### src/rtl/cia_pkg.sv
// Shared constants for the pipelined carry-increment adder.
package cia_pkg;

  // Operation encoding on the op input.
  localparam logic OP_ADD = 1'b0;
  localparam logic OP_SUB = 1'b1;

  // Default geometry: operand width and bits per carry-increment block.
  localparam int CIA_WIDTH = 32;
  localparam int CIA_BLK   = 8;

endpackage : cia_pkg

### src/rtl/cia_blk.sv
// One BLK-bit ripple-carry block. It produces the block sum and the block
// carry-out for a given carry-in.
module cia_blk #(
  parameter int BLK = 8
) (
  input  logic [BLK-1:0] a,
  input  logic [BLK-1:0] b,
  input  logic           cin,
  output logic [BLK-1:0] sum,
  output logic           carry
);

  logic c;

  // Bit-serial ripple from LSB to MSB; c carries into the next bit.
  always_comb begin
    c   = cin;
    sum = '0;
    for (int i = 0; i < BLK; i++) begin
      sum[i] = a[i] ^ b[i] ^ c;
      c      = (a[i] & b[i]) | (c & (a[i] ^ b[i]));
    end
    carry = c;
  end

endmodule : cia_blk

### src/rtl/pipe_cia_adder.sv
// Two-stage pipelined carry-increment adder/subtractor.
// Stage 1 computes per-block ripple sums with block carry-in 0 (block 0 uses
// the real carry-in). Stage 2 ripples the block carries upward and increments
// each upper block's sum where a carry arrives.
//
// Handshake: a transfer happens on a rising clk edge where valid && ready.
// A producer holds its data stable while valid is high and ready is low;
// ready never depends on the valid it is paired with.
module pipe_cia_adder
  import cia_pkg::*;
#(
  parameter int WIDTH = CIA_WIDTH,
  parameter int BLK   = CIA_BLK
) (
  input  logic             clk,
  input  logic             rst_n,
  input  logic             in_valid,
  output logic             in_ready,
  input  logic [WIDTH-1:0] a,
  input  logic [WIDTH-1:0] b,
  input  logic             cin,
  input  logic             op,
  output logic             out_valid,
  input  logic             out_ready,
  output logic [WIDTH-1:0] s,
  output logic             cout,
  output logic             ovf
);

  // WIDTH must be a multiple of BLK and at least two blocks wide.
  localparam int NBLK = WIDTH / BLK;

  // Operand conditioning: subtraction is a + ~b + 1.
  logic [WIDTH-1:0] b_eff;
  logic             cin_eff;

  // Stage-1 combinational block results.
  logic [WIDTH-1:0] blk_sum;
  logic [NBLK-1:0]  blk_carry;

  // Stage-1 registers.
  logic             s1_valid;
  logic [WIDTH-1:0] s1_sum;
  logic [NBLK-1:0]  s1_bc;
  logic             s1_sa;
  logic             s1_sb;

  // Stage-2 combinational increment results.
  logic [WIDTH-1:0] fin_sum;
  logic [NBLK-1:0]  fin_carry;
  logic             fin_ovf;

  // Handshake enables.
  logic stage2_ready;
  logic in_xfer;
  logic s2_load;

  // Select effective second operand and carry-in from op.
  always_comb begin
    b_eff   = (op == OP_SUB) ? ~b : b;
    cin_eff = (op == OP_SUB) ? 1'b1 : cin;
  end

  // Stage-1 ripple blocks; only block 0 sees a real carry-in.
  for (genvar k = 0; k < NBLK; k++) begin : g_blk
    cia_blk #(.BLK(BLK)) u_blk (
      .a     (a[k*BLK +: BLK]),
      .b     (b_eff[k*BLK +: BLK]),
      .cin   ((k == 0) ? cin_eff : 1'b0),
      .sum   (blk_sum[k*BLK +: BLK]),
      .carry (blk_carry[k])
    );
  end

  // Pipeline flow control: a stage may load when it is empty or draining.
  always_comb begin
    stage2_ready = !out_valid || out_ready;
    in_ready     = !s1_valid || stage2_ready;
    in_xfer      = in_valid && in_ready;
    s2_load      = s1_valid && stage2_ready;
  end

  // Stage-1 register: capture block sums, block carries and operand signs.
  always_ff @(posedge clk or negedge rst_n) begin
    if (!rst_n) begin
      s1_valid <= 1'b0;
      s1_sum   <= '0;
      s1_bc    <= '0;
      s1_sa    <= 1'b0;
      s1_sb    <= 1'b0;
    end else begin
      if (in_ready) begin
        s1_valid <= in_valid;
      end
      if (in_xfer) begin
        s1_sum <= blk_sum;
        s1_bc  <= blk_carry;
        s1_sa  <= a[WIDTH-1];
        s1_sb  <= b_eff[WIDTH-1];
      end
    end
  end

  // Carry-increment: ripple block carries upward and bump upper block sums.
  always_comb begin
    fin_sum      = s1_sum;
    fin_carry    = '0;
    fin_carry[0] = s1_bc[0];
    for (int k = 1; k < NBLK; k++) begin
      fin_sum[k*BLK +: BLK] = s1_sum[k*BLK +: BLK] + {{(BLK-1){1'b0}}, fin_carry[k-1]};
      fin_carry[k]          = s1_bc[k] | (fin_carry[k-1] & (&s1_sum[k*BLK +: BLK]));
    end
    fin_ovf = (s1_sa == s1_sb) && (fin_sum[WIDTH-1] != s1_sa);
  end

  // Output register: holds while stalled, loads when stage 2 can advance.
  always_ff @(posedge clk or negedge rst_n) begin
    if (!rst_n) begin
      out_valid <= 1'b0;
      s         <= '0;
      cout      <= 1'b0;
      ovf       <= 1'b0;
    end else begin
      if (stage2_ready) begin
        out_valid <= s1_valid;
      end
      if (s2_load) begin
        s    <= fin_sum;
        cout <= fin_carry[NBLK-1];
        ovf  <= fin_ovf;
      end
    end
  end

endmodule : pipe_cia_adder

### config.mk
export PLATFORM = asap7
export DESIGN_NAME = pipe_cia_adder
export DESIGN_NICKNAME = d
export VERILOG_FILES = /design/src/rtl/cia_pkg.sv /design/src/rtl/cia_blk.sv /design/src/rtl/pipe_cia_adder.sv
export SDC_FILE = /design/constraint.sdc
export NUM_CORES = 1
export LEC_CHECK = 0
export BUFFER_PORTS_ARGS = -buffer_cell BUFx2_ASAP7_75t_R
export CAP_MARGIN = 5
export CORE_MARGIN = 1.5
export CORE_UTILIZATION = 38
export CORNER = BC
export CTS_CLUSTER_SIZE = 28
export DETAILED_ROUTE_END_ITERATION = 16
export MAX_ROUTING_LAYER = M5
export SYNTH_ARGS = -nofsm -noshare
export SYNTH_HDL_FRONTEND = slang
export SYNTH_SLANG_ARGS = --single-unit
### constraint.sdc
# times in ps, capacitances in fF
create_clock -name clk -period 920 [get_ports clk]
set_input_delay 138 -clock clk [delete_from_list [all_inputs] [get_ports clk]]
set_output_delay 138 -clock clk [all_outputs]
set_load 10 [all_outputs]
# Yosys cells after proc, flatten, opt, wreduce, memory -nomap -nowiden
# Index checks and enable logic that the tools add are counted.
[totals]
in_bits = 70
elab_cells = 184
register_bits = 74
[classes]
add_sub_neg = 3
n_mux = 2
bitwise_logic = 158
eq_ne = 2
reduce_logical = 10
[ops]
columns = ["op", "count"]
rows = [
  ["$and 1x1->1", 64],
  ["$xor 1x1->1", 61],
  ["$mux 32", 1],
  ["$not 32->32", 1],
  ["$or 1x1->1", 32],
  ["$add 8x1->8", 3],
  ["$reduce_and 8->1", 3],
  ["$logic_and 1x1->1", 3],
  ["$logic_not 1->1", 2],
  ["$logic_or 1x1->1", 2],
  ["$eq 1x1->1", 1],
  ["$mux 1", 1],
  ["$ne 1x1->1", 1],
]

# Logic depth before layout (Yosys ltp)
# Gate-level depths: netlist of the first run.
[logic_depth]
ltp_word = 19
ltp_mapped = 19

# By module
# From an unflattened synthesis of the first run, not the netlist that was laid out.
[unflattened]
cells_unflattened = 465
area_unflattened_um2 = 67.418
[modules_own_cells]
columns = ["mod", "area_each_um2", "cells_per_inst", "n_inst", "seq_area_each_um2"]
rows = [
  ["pipe_cia_adder", 56.220, 369, 1, 28.052],
  ["cia_blk", 2.799, 24, 4, 0.000],
]

# Worst setup path after synthesis of the first run
# No wires, ideal clock.
[synth_path]
path_kind = "input port to flip-flop"
startpoint = "in op"
endpoint = "reg s1_sum[7]"
setup_slack_ps = 407.2
t_required_ps = 905.2
setup_time_ps = 14.8
stages = 19
arrival_time_ps = 498.0
path_buffers = 3
cell_sequence = "BUFx2 -> BUFx2 -> BUFx2 -> XOR2x2 -> FAx1 -> INVx1 -> FAx1 -> INVx1 -> FAx1 -> INVx1 -> FAx1 -> INVx1 -> FAx1 -> INVx1 -> FAx1 -> INVx1 -> FAx1 -> FAx1 -> AO21x1"
[synth_via]
elab_chain_cells = 17
elab_cells_between_ends = 32
[synth_lines]
columns = ["item", "line", "source"]
rows = [
  ["start, declared", "pipe_cia_adder.sv:22", "input logic op,"],
  ["$mux 32", "pipe_cia_adder.sv:60", "b_eff = (op == OP_SUB) ? ~b : b;"],
  ["$xor 1x1->1", "cia_blk.sv:21", "c = (a[i] & b[i]) | (c & (a[i] ^ b[i]));"],
  ["$and 1x1->1", "cia_blk.sv:21", ""],
  ["$or 1x1->1", "cia_blk.sv:21", ""],
  ["$and 1x1->1", "cia_blk.sv:21", ""],
  ["$or 1x1->1", "cia_blk.sv:21", ""],
  ["$and 1x1->1", "cia_blk.sv:21", ""],
  ["$or 1x1->1", "cia_blk.sv:21", ""],
  ["(+2 left out)", "-", ""],
  ["$and 1x1->1", "cia_blk.sv:21", ""],
  ["$or 1x1->1", "cia_blk.sv:21", ""],
  ["$and 1x1->1", "cia_blk.sv:21", ""],
  ["$or 1x1->1", "cia_blk.sv:21", ""],
  ["$and 1x1->1", "cia_blk.sv:21", ""],
  ["$or 1x1->1", "cia_blk.sv:21", ""],
  ["$xor 1x1->1 (*)", "cia_blk.sv:20", "sum[i] = a[i] ^ b[i] ^ c;"],
  ["net blk_sum[7]", "pipe_cia_adder.sv:38", "logic [WIDTH-1:0] blk_sum;"],
  ["end signal, assigned", "pipe_cia_adder.sv:96", "s1_sum <= blk_sum;"],
  ["end, declared", "pipe_cia_adder.sv:43", "logic [WIDTH-1:0] s1_sum;"],
]
# The timed path passes the listed nets; every way through them passes the cells marked *.
# A chain may end at the register's enable or synchronous reset.

# Worst setup path after layout of the first run
# Ends and elaborated chain as after synthesis.

==> flow_summary_export.csv, run 1 <==
group,metric,value,unit
timing,hold_viol_final,0,
global_route,grtUsageTotal,7.84,%
worst_setup_path,start_kind,"primary input",
logic_synthesis,seq_area_frac_synth,42.9,%
die,die_h,16.1,um
die,rows,48,
logic_synthesis,ys_ff_latch,74,
timing,tightest_slew,227,ps
logic_synthesis,synth_top_area_cell,"DFFASRHQNx1",
detailed_routing,vias_per_cell,5.98,
global_route,grt_max_degree,41,
clocking,cts_root_buf,"BUFx4",
timing,relSlewSlack,29.0,%
place,place_ws,392,ps
final_layout,num_antenna_cells,0,
die,die_area,260,um2
logic_synthesis,synthAdderAreaFrac,9.05,%
logic_synthesis,ys.flop_type,"DFFASRHQNx1",
timing,rsz0062_at_grt,"false",
worst_setup_path,r2r_cells,4,
die,die_x,16.1,um
detailed_routing,dr_total_vias,4204,
detailed_routing,firstDrtPassIters,3,
final_layout,multiInputGateArea,32.6,um2
clocking,clk_pin_slew,16,ps
timing,timing.setup.tns,0,ps
detailed_routing,drt.antenna.violating_nets,0,
die,initial_core_util,38.6,%
clocking,clock-sinks,74,
clocking,clk_latency,47,ps
timing,timing.fmax,2090,MHz
die,core,169,um2
worst_setup_path,worstPathRequired,951,ps
detailed_routing,wl,1260,um
clocking,cts_resized,0,
final_layout,nets,701,
clocking,ctsHoldBuffers,0,
logic_synthesis,synth_comb_area_leader,"simple AND/OR/NAND/NOR gates",
final_layout,synthToLayoutAreaGrowth,21.1,%
final_layout,regArea,28.1,um2
logic_synthesis,synthTopCellsByCount,"DFFASRHQNx1 (74), INVx1 (64), XOR2x2 (39)",
place,io_buffers,105,
min_path,min_path_cells,1,
logic_synthesis,yosysUniqueCellTypes,29,
logic_synthesis,yosysTopAreaCellShare,42.9,%
min_path,worstHoldEndpoint,"cout$_DFFE_PN0P_",
clocking,clockBufferDepth,2,
final_layout,fill_cells,876,
logic_synthesis,synthCells,437,
min_path,min_path_type,"register to register",
job,drv_cap,0,
global_route,grt.overflow.total,0,
clocking,ctsHtreeMaxLevel,3,
timing,setup_viol,0,
detailed_routing,wl_per_cell,1.79,um
logic_synthesis,synth-compound-area-share,14.4,%
detailed_routing,drt_iter0_markers,80,
final_layout,final_core_util,46.8,%
worst_setup_path,end_kind,"register",
logic_synthesis,syn_avg_cell_area,0.150,um2
logic_synthesis,synth-xor-area-share,11.0,%
clocking,cts_tree,"done",
power,leakage,41.2,nW
place,gp_congestion,0.559,
die,io_pins,106,
logic_synthesis,yosys_warnings,1,
place,dpl.hpwl,1030,um
timing,period_minus_slack,479,ps
power,power_density,6570,nW/um2
power,ir_worst_vdd,1.15,mV
timing,period_share,52.0,%
worst_setup_path,r2r_setup_slack,591,ps
logic_synthesis,ys_top_cells_by_area,"DFFASRHQNx1 (43%), XOR2x2 (9.6%), FAx1 (9.1%), AOI21x1 (4.5%), INVx1 (4.3%)",
logic_synthesis,syn_area,65.4,um2
timing,finClkSkew,3.27,ps
global_route,grt_pass1_vias,4125,
logic_synthesis,yosys.area_share.simple,15.3,%
worst_setup_path,path_max_fanout,33,
timing,fin_ws,441,ps
final_layout,drive_above_1_share,35.4,%
worst_setup_path,r2r_start,"s1_valid$_DFFE_PN0P_",
global_route,grt_first_pass_wirelength,2040,um
timing,drv_slew,0,
clocking,cts_setup_buffers,0,
detailed_routing,drc,0,
logic_synthesis,async_flop_share,100,%
status,outcome,"complete, no violations",
worst_setup_path,r2r-end,"s1_sum[24]$_DFFE_PN0P_",
worst_setup_path,arrival,510,ps
clocking,numCtsBuffers,9,
min_path,min_from,"cout$_DFFE_PN0P_",
logic_synthesis,yosysMostFrequentCell,"DFFASRHQNx1",
worst_setup_path,critPathKind,"primary input to register",
how the worst max path moves through the flow:
stage | slack [ps] | end | start
final | 441 | s1_sum[7]$_DFFE_PN0P_ | op
after CTS | 440 | s1_sum[7]$_DFFE_PN0P_ | op
after global routing | 421 | s1_sum[7]$_DFFE_PN0P_ | op
after floorplan | 407 | s1_sum[7]$_DFFE_PN0P_ | op
after detailed placement | 392 | s1_sum[7]$_DFFE_PN0P_ | op
after global placement | 400 | s1_sum[7]$_DFFE_PN0P_ | op
worst max-delay path, cell delays in order:
cell,delay [ps]
BUFx2,52
XOR2x2,43
FAx1,18
INVx1,12
FAx1,17
INVx1,14
FAx1,19
INVx1,14
FAx1,19
INVx1,14
FAx1,19
INVx1,14
FAx1,19
INVx1,14
FAx1,27
FAx1,34
AO21x1,15
sequential cells by signal, summed over array words and instances (netlist names):
signal	flops
s1_valid	1
ovf	1
s	32
s1_sum	32
s1_bc	4
s1_sa	1
out_valid	1
s1_sb	1
cout	1
layout make-up:
class | instances | share of cell area, %
Tie cell | 74 | 4.09
Tap cell | 96 | 3.53
Timing Repair Buffer | 106 | 9.77
Sequential cell | 74 | 35.4
Inverter | 64 | 3.53
Clock buffer | 16 | 2.54
Multi-Input combinational cell | 273 | 41.1
metrics by stage:
step	hold WS [ps]	cell area, um2	total power, mW	cells
global route	40.6	79.2	0.538	703
floorplan	38.0	68.6	0.387	510
finish	39.5	79.2	0.521	703
detailed placement	39.9	77.2	0.432	687
CTS	40.1	79.2	0.524	703
global placement	39.5	77.2	0.430	687
cell usage in the layout, fill, tap and decap left out, types with 4 or more instances in the layout:
cell type and instances:
OR3x1 9, AOI21x1 25, FAx1 29, NOR2x1 16, AND3x1 30, OR4x1 7, OR2x2 7, XOR2x2 39
XNOR2x2 6, BUFx2 108, AND2x2 18, OR5x1 4, INVx1 64, OA21x2 17, DFFASRHQNx1 74, NAND2x1 17
BUFx4 9, TIEHIx1 74, AO21x1 29, OAI21x1 9
layer usage:
layer	vias to the layer above	track usage, %	wire (um)
M6	0	-	0
M1	1589	-	-
M2	2355	15.4	578
M4	68	1.85	79
M5	0	3.09	90
M7	-	-	0
M3	192	9.69	513
power by group:
part / internal [mW] / switching (mW) / total (mW)
registers: 0.160 / 0.0301 / 0.190
clock network: 0.0541 / 0.0395 / 0.0936
logic: 0.0960 / 0.141 / 0.237
cells by family (layout without fill, tap and decap cells):
group           count (synthesis)  count (layout)
flops                          74              74
simple gates                  111             111
compound gates                 88              88
other cells                     1              74
buf+inv                        89             186
fa+ha+maj                      29              29
xor+xnor                       45              45
No activity file was read; power rests on OpenSTA's default activity.
==> run 2: changes to the inputs <==
--- a/config.mk
+++ b/config.mk
@@ -5,6 +5,7 @@
 export SDC_FILE = /design/constraint.sdc
 export NUM_CORES = 1
 export LEC_CHECK = 0
+export ABC_AREA = 1
 export BUFFER_PORTS_ARGS = -buffer_cell BUFx2_ASAP7_75t_R
 export CAP_MARGIN = 5
 export CORE_MARGIN = 1.5
==> constraint.sdc (replaced) <==
# times in ps, capacitances in fF
create_clock -name clk -period 490 [get_ports clk]
set_input_delay 73.5 -clock clk [delete_from_list [all_inputs] [get_ports clk]]
set_output_delay 73.5 -clock clk [all_outputs]
set_load 10 [all_outputs]
==> run 2 against run 1 <==
Effect of this change: synthesized area up 2.9%; sequential power up 77%; clock-buffer cell count down 2; setup slack worse by 330 ps; non-clock buffer count up 4; total power up 87%.
==> flow_summary_export.csv, run 2 <==
group,metric,value,unit
status,outcome,"complete, no violations",
timing,drv_slew,0,
detailed_routing,drt.antenna.violating_nets,0,
global_route,grt_pass1_vias,4284,
power,ir_worst_vdd,2.14,mV
clocking,clk_pin_slew,18,ps
final_layout,nets,748,
min_path,min_from,"out_ready",
clocking,clk_latency,47,ps
power,internal-power,559,uW
logic_synthesis,ys_ff_latch,74,
die,rows,48,
place,gp_congestion,0.580,
detailed_routing,drc,0,
worst_setup_path,path_max_fanout,13,
place,io_buffers,105,
global_route,grt.overflow.total,0,
worst_setup_path,crit_path_frequent_cell,"FAx1",
detailed_routing,firstDrtPassIters,2,
global_route,grt_first_pass_wirelength,2090,um
power,p_clk_share,18.6,%
job,drv_cap,0,
clocking,clock-sinks,74,
detailed_routing,wl,1280,um
worst_setup_path,r2r_setup_slack,217,ps
min_path,worstHoldEndpoint,"out_valid$_DFFE_PN0P_",
power,switching_share,42.5,%
clocking,ctsHtreeMaxLevel,3,
timing,tightest_slew,278,ps
logic_synthesis,async_flop_share,100,%
worst_setup_path,start_kind,"primary input",
timing,period_share,78.1,%
final_layout,finalNonFillerCells,750,
worst_setup_path,cp_slowest_cell,"FAx1",
worst_setup_path,worstPathRequired,523,ps
power,power.switching,413,uW
die,die_area,266,um2
worst_setup_path,arrival,415,ps
global_route,grt_max_degree,75,
logic_synthesis,ys.flop_type,"DFFASRHQNx1",
timing,timing.fmax,2610,MHz
clocking,cts_root_buf,"BUFx4",
die,die_x,16.3,um
logic_synthesis,syn_area,67.3,um2
detailed_routing,vias_per_cell,5.62,
worst_setup_path,slowest_delay,32,ps
die,core,172,um2
worst_setup_path,r2r_start,"s1_bc[0]$_DFFE_PN0P_",
power,power_density,11800,nW/um2
timing,rsz0062_at_grt,"false",
final_layout,drive_above_1_share,30.1,%
detailed_routing,drt_iter0_markers,71,
clocking,numCtsBuffers,9,
worst_setup_path,end_kind,"register",
timing,hold_viol_final,0,
timing,timing.setup.tns,0,ps
die,initial_core_util,39.1,%
logic_synthesis,synthTopCellsByCount,"INVx1 (102), DFFASRHQNx1 (74), AO21x1 (70)",
logic_synthesis,synth_top_area_cell,"DFFASRHQNx1",
timing,finClkSkew,2.93,ps
place,placed_area,80.2,um2
logic_synthesis,yosysUniqueCellTypes,26,
timing,relSlewSlack,13.2,%
logic_synthesis,seq_area_frac_synth,41.7,%
global_route,grtUsageTotal,8.03,%
detailed_routing,dr_total_vias,4216,
logic_synthesis,syn_avg_cell_area,0.143,um2
place,dpl.cell_count,734,
worst_setup_path,critPathKind,"primary input to register",
worst_setup_path,r2r-end,"ovf$_DFFE_PN0P_",
power,combPwrFrac,46.8,%
clocking,cts_resized,0,
min_path,min_path_type,"primary input to register",
timing,period_minus_slack,383,ps
logic_synthesis,yosysTopAreaCellShare,41.7,%
die,io_pins,106,
power,pwr-share-seq,34.6,%
worst_setup_path,r2r_cells,12,
final_layout,finish.instance_area,82.3,um2
clocking,ctsHoldBuffers,0,
final_layout,synthToLayoutAreaGrowth,22.3,%
clocking,cts_tree,"done",
logic_synthesis,yosys_warnings,1,
power,leakage,39.6,nW
timing,setup_viol,0,
final_layout,final_common_cell,"BUFx2",
final_layout,layout_common_cells,"BUFx2 (106), INVx1 (102), DFFASRHQNx1 (74), TIEHIx1 (74), AO21x1 (70)",
min_path,min_path_cells,2,
final_layout,num_antenna_cells,0,
die,die_h,16.3,um
place,dpl.hpwl,1030,um
worst_setup_path,path_cells,"BUFx2 -> BUFx3 -> XOR2x2 -> AND2x2 -> FAx1 -> INVx1 -> FAx1 -> INVx1 -> FAx1 -> INVx1 -> FAx1 -> INVx1 -> FAx1 -> INVx1 -> FAx1 -> FAx1 -> AO21x1",
logic_synthesis,ys_top_cells_by_area,"DFFASRHQNx1 (42%), XOR2x2 (9.8%), AO21x1 (9.1%), NOR2x1 (8.8%), FAx1 (8.8%)",
logic_synthesis,yosysMostFrequentCell,"INVx1",
clocking,clockBufferDepth,2,
logic_synthesis,synthCells,472,
final_layout,reg.largest.list,"s1_sum: 32 flops, s: 32 flops, s1_bc: 4 flops",
clocking,cts_setup_buffers,0,
detailed_routing,wl_per_cell,1.71,um
==> run 2: cell types whose count changed in the layout (fill, tap and decap cells not counted), sizes merged, moves of 4 or more <==
cell and change:
AND3 -23, OR3 -10, NOR3 +5, OR2 -5, OR4 -8, OAI21 +4
AO21 +41, AND2 -12, NAND3 +5, INV +40, NAND2 -7, OA21 -9
AOI21 -21, NOR2 +54
==> run 2: area by class of cell <==
cell class	instances	area [um2]
inverters	102	4.46
repair buffers	110	8.15
clock buffers	14	1.87
tie cells	74	3.24
clock inverters	2	0.175
fillers	947	89.9
well taps	96	2.80
flip-flops and latches	74	28.1
multi-input cells	278	33.5
==> run 2: cell families (layout without fill, tap and decap cells) <==
logic type	Yosys count	in the layout	share of synthesized area [%]
and+or+nand+nor	106	106	16.3
AOI/OAI and AO/OA	99	99	14.1
xor gates and xnor gates	44	44	10.5
other	1	74	0.0650
adders and majority gates	29	29	8.80
buffers and inverters	119	228	8.47
DFF	74	74	41.7
==> run 2: layer usage <==
| layer | up-vias | global-route usage (%) | wire, um |
|---|---|---|---|
| M1 | 1641 | - | - |
| M2 | 2320 | 13.2 | 489 |
| M3 | 183 | 12.3 | 611 |
| M4 | 72 | 1.59 | 85 |
| M5 | 0 | 3.19 | 94 |
| M6 | 0 | - | 0 |
| M7 | - | - | 0 |
==> run 2: how the worst max path moves through the flow <==
stage	slack, ps	depth (start not counted)	to	startpoint
after floorplan	74	18	s1_sum[7]$_DFFE_PN0P_	op
after CTS	110	17	s1_sum[31]$_DFFE_PN0P_	op
after global placement	68	17	s1_sum[31]$_DFFE_PN0P_	op
after detailed placement	60	17	s1_sum[31]$_DFFE_PN0P_	op
after global routing	94	17	s1_sum[31]$_DFFE_PN0P_	op
final	107	17	s1_sum[31]$_DFFE_PN0P_	op
==> run 2: stage by stage <==
step	util, %	total power, mW	setup WS, ps	hold slack (ps)
6_report	47.8	0.972	107	31.3
5_1_grt	47.8	1.01	93.9	28.2
4_1_cts	47.8	0.981	110	29.6
3_5_place_dp	46.6	0.801	60.2	38.2
3_3_place_gp	46.6	0.798	68.0	38.0
2_1_floorplan	-	0.714	73.6	36.9
==> run 2: critical path: cells and delay by family <==
kind                       cells  cell delay (ps)
AOI/OAI and AO/OA              1               15
xor gates and xnor gates       1               26
adders and majority gates      7              149
buffers and inverters          7              125
and+or+nand+nor                1               19
==> run 2: power groups by stage <==
stage,Clock (mW),Combinational [mW],Sequential [mW]
2_1_floorplan,0,0.377,0.337
3_3_place_gp,0,0.456,0.342
3_5_place_dp,0,0.458,0.343
4_1_cts,0.184,0.459,0.337
5_1_grt,0.191,0.476,0.341
6_report,0.181,0.454,0.337
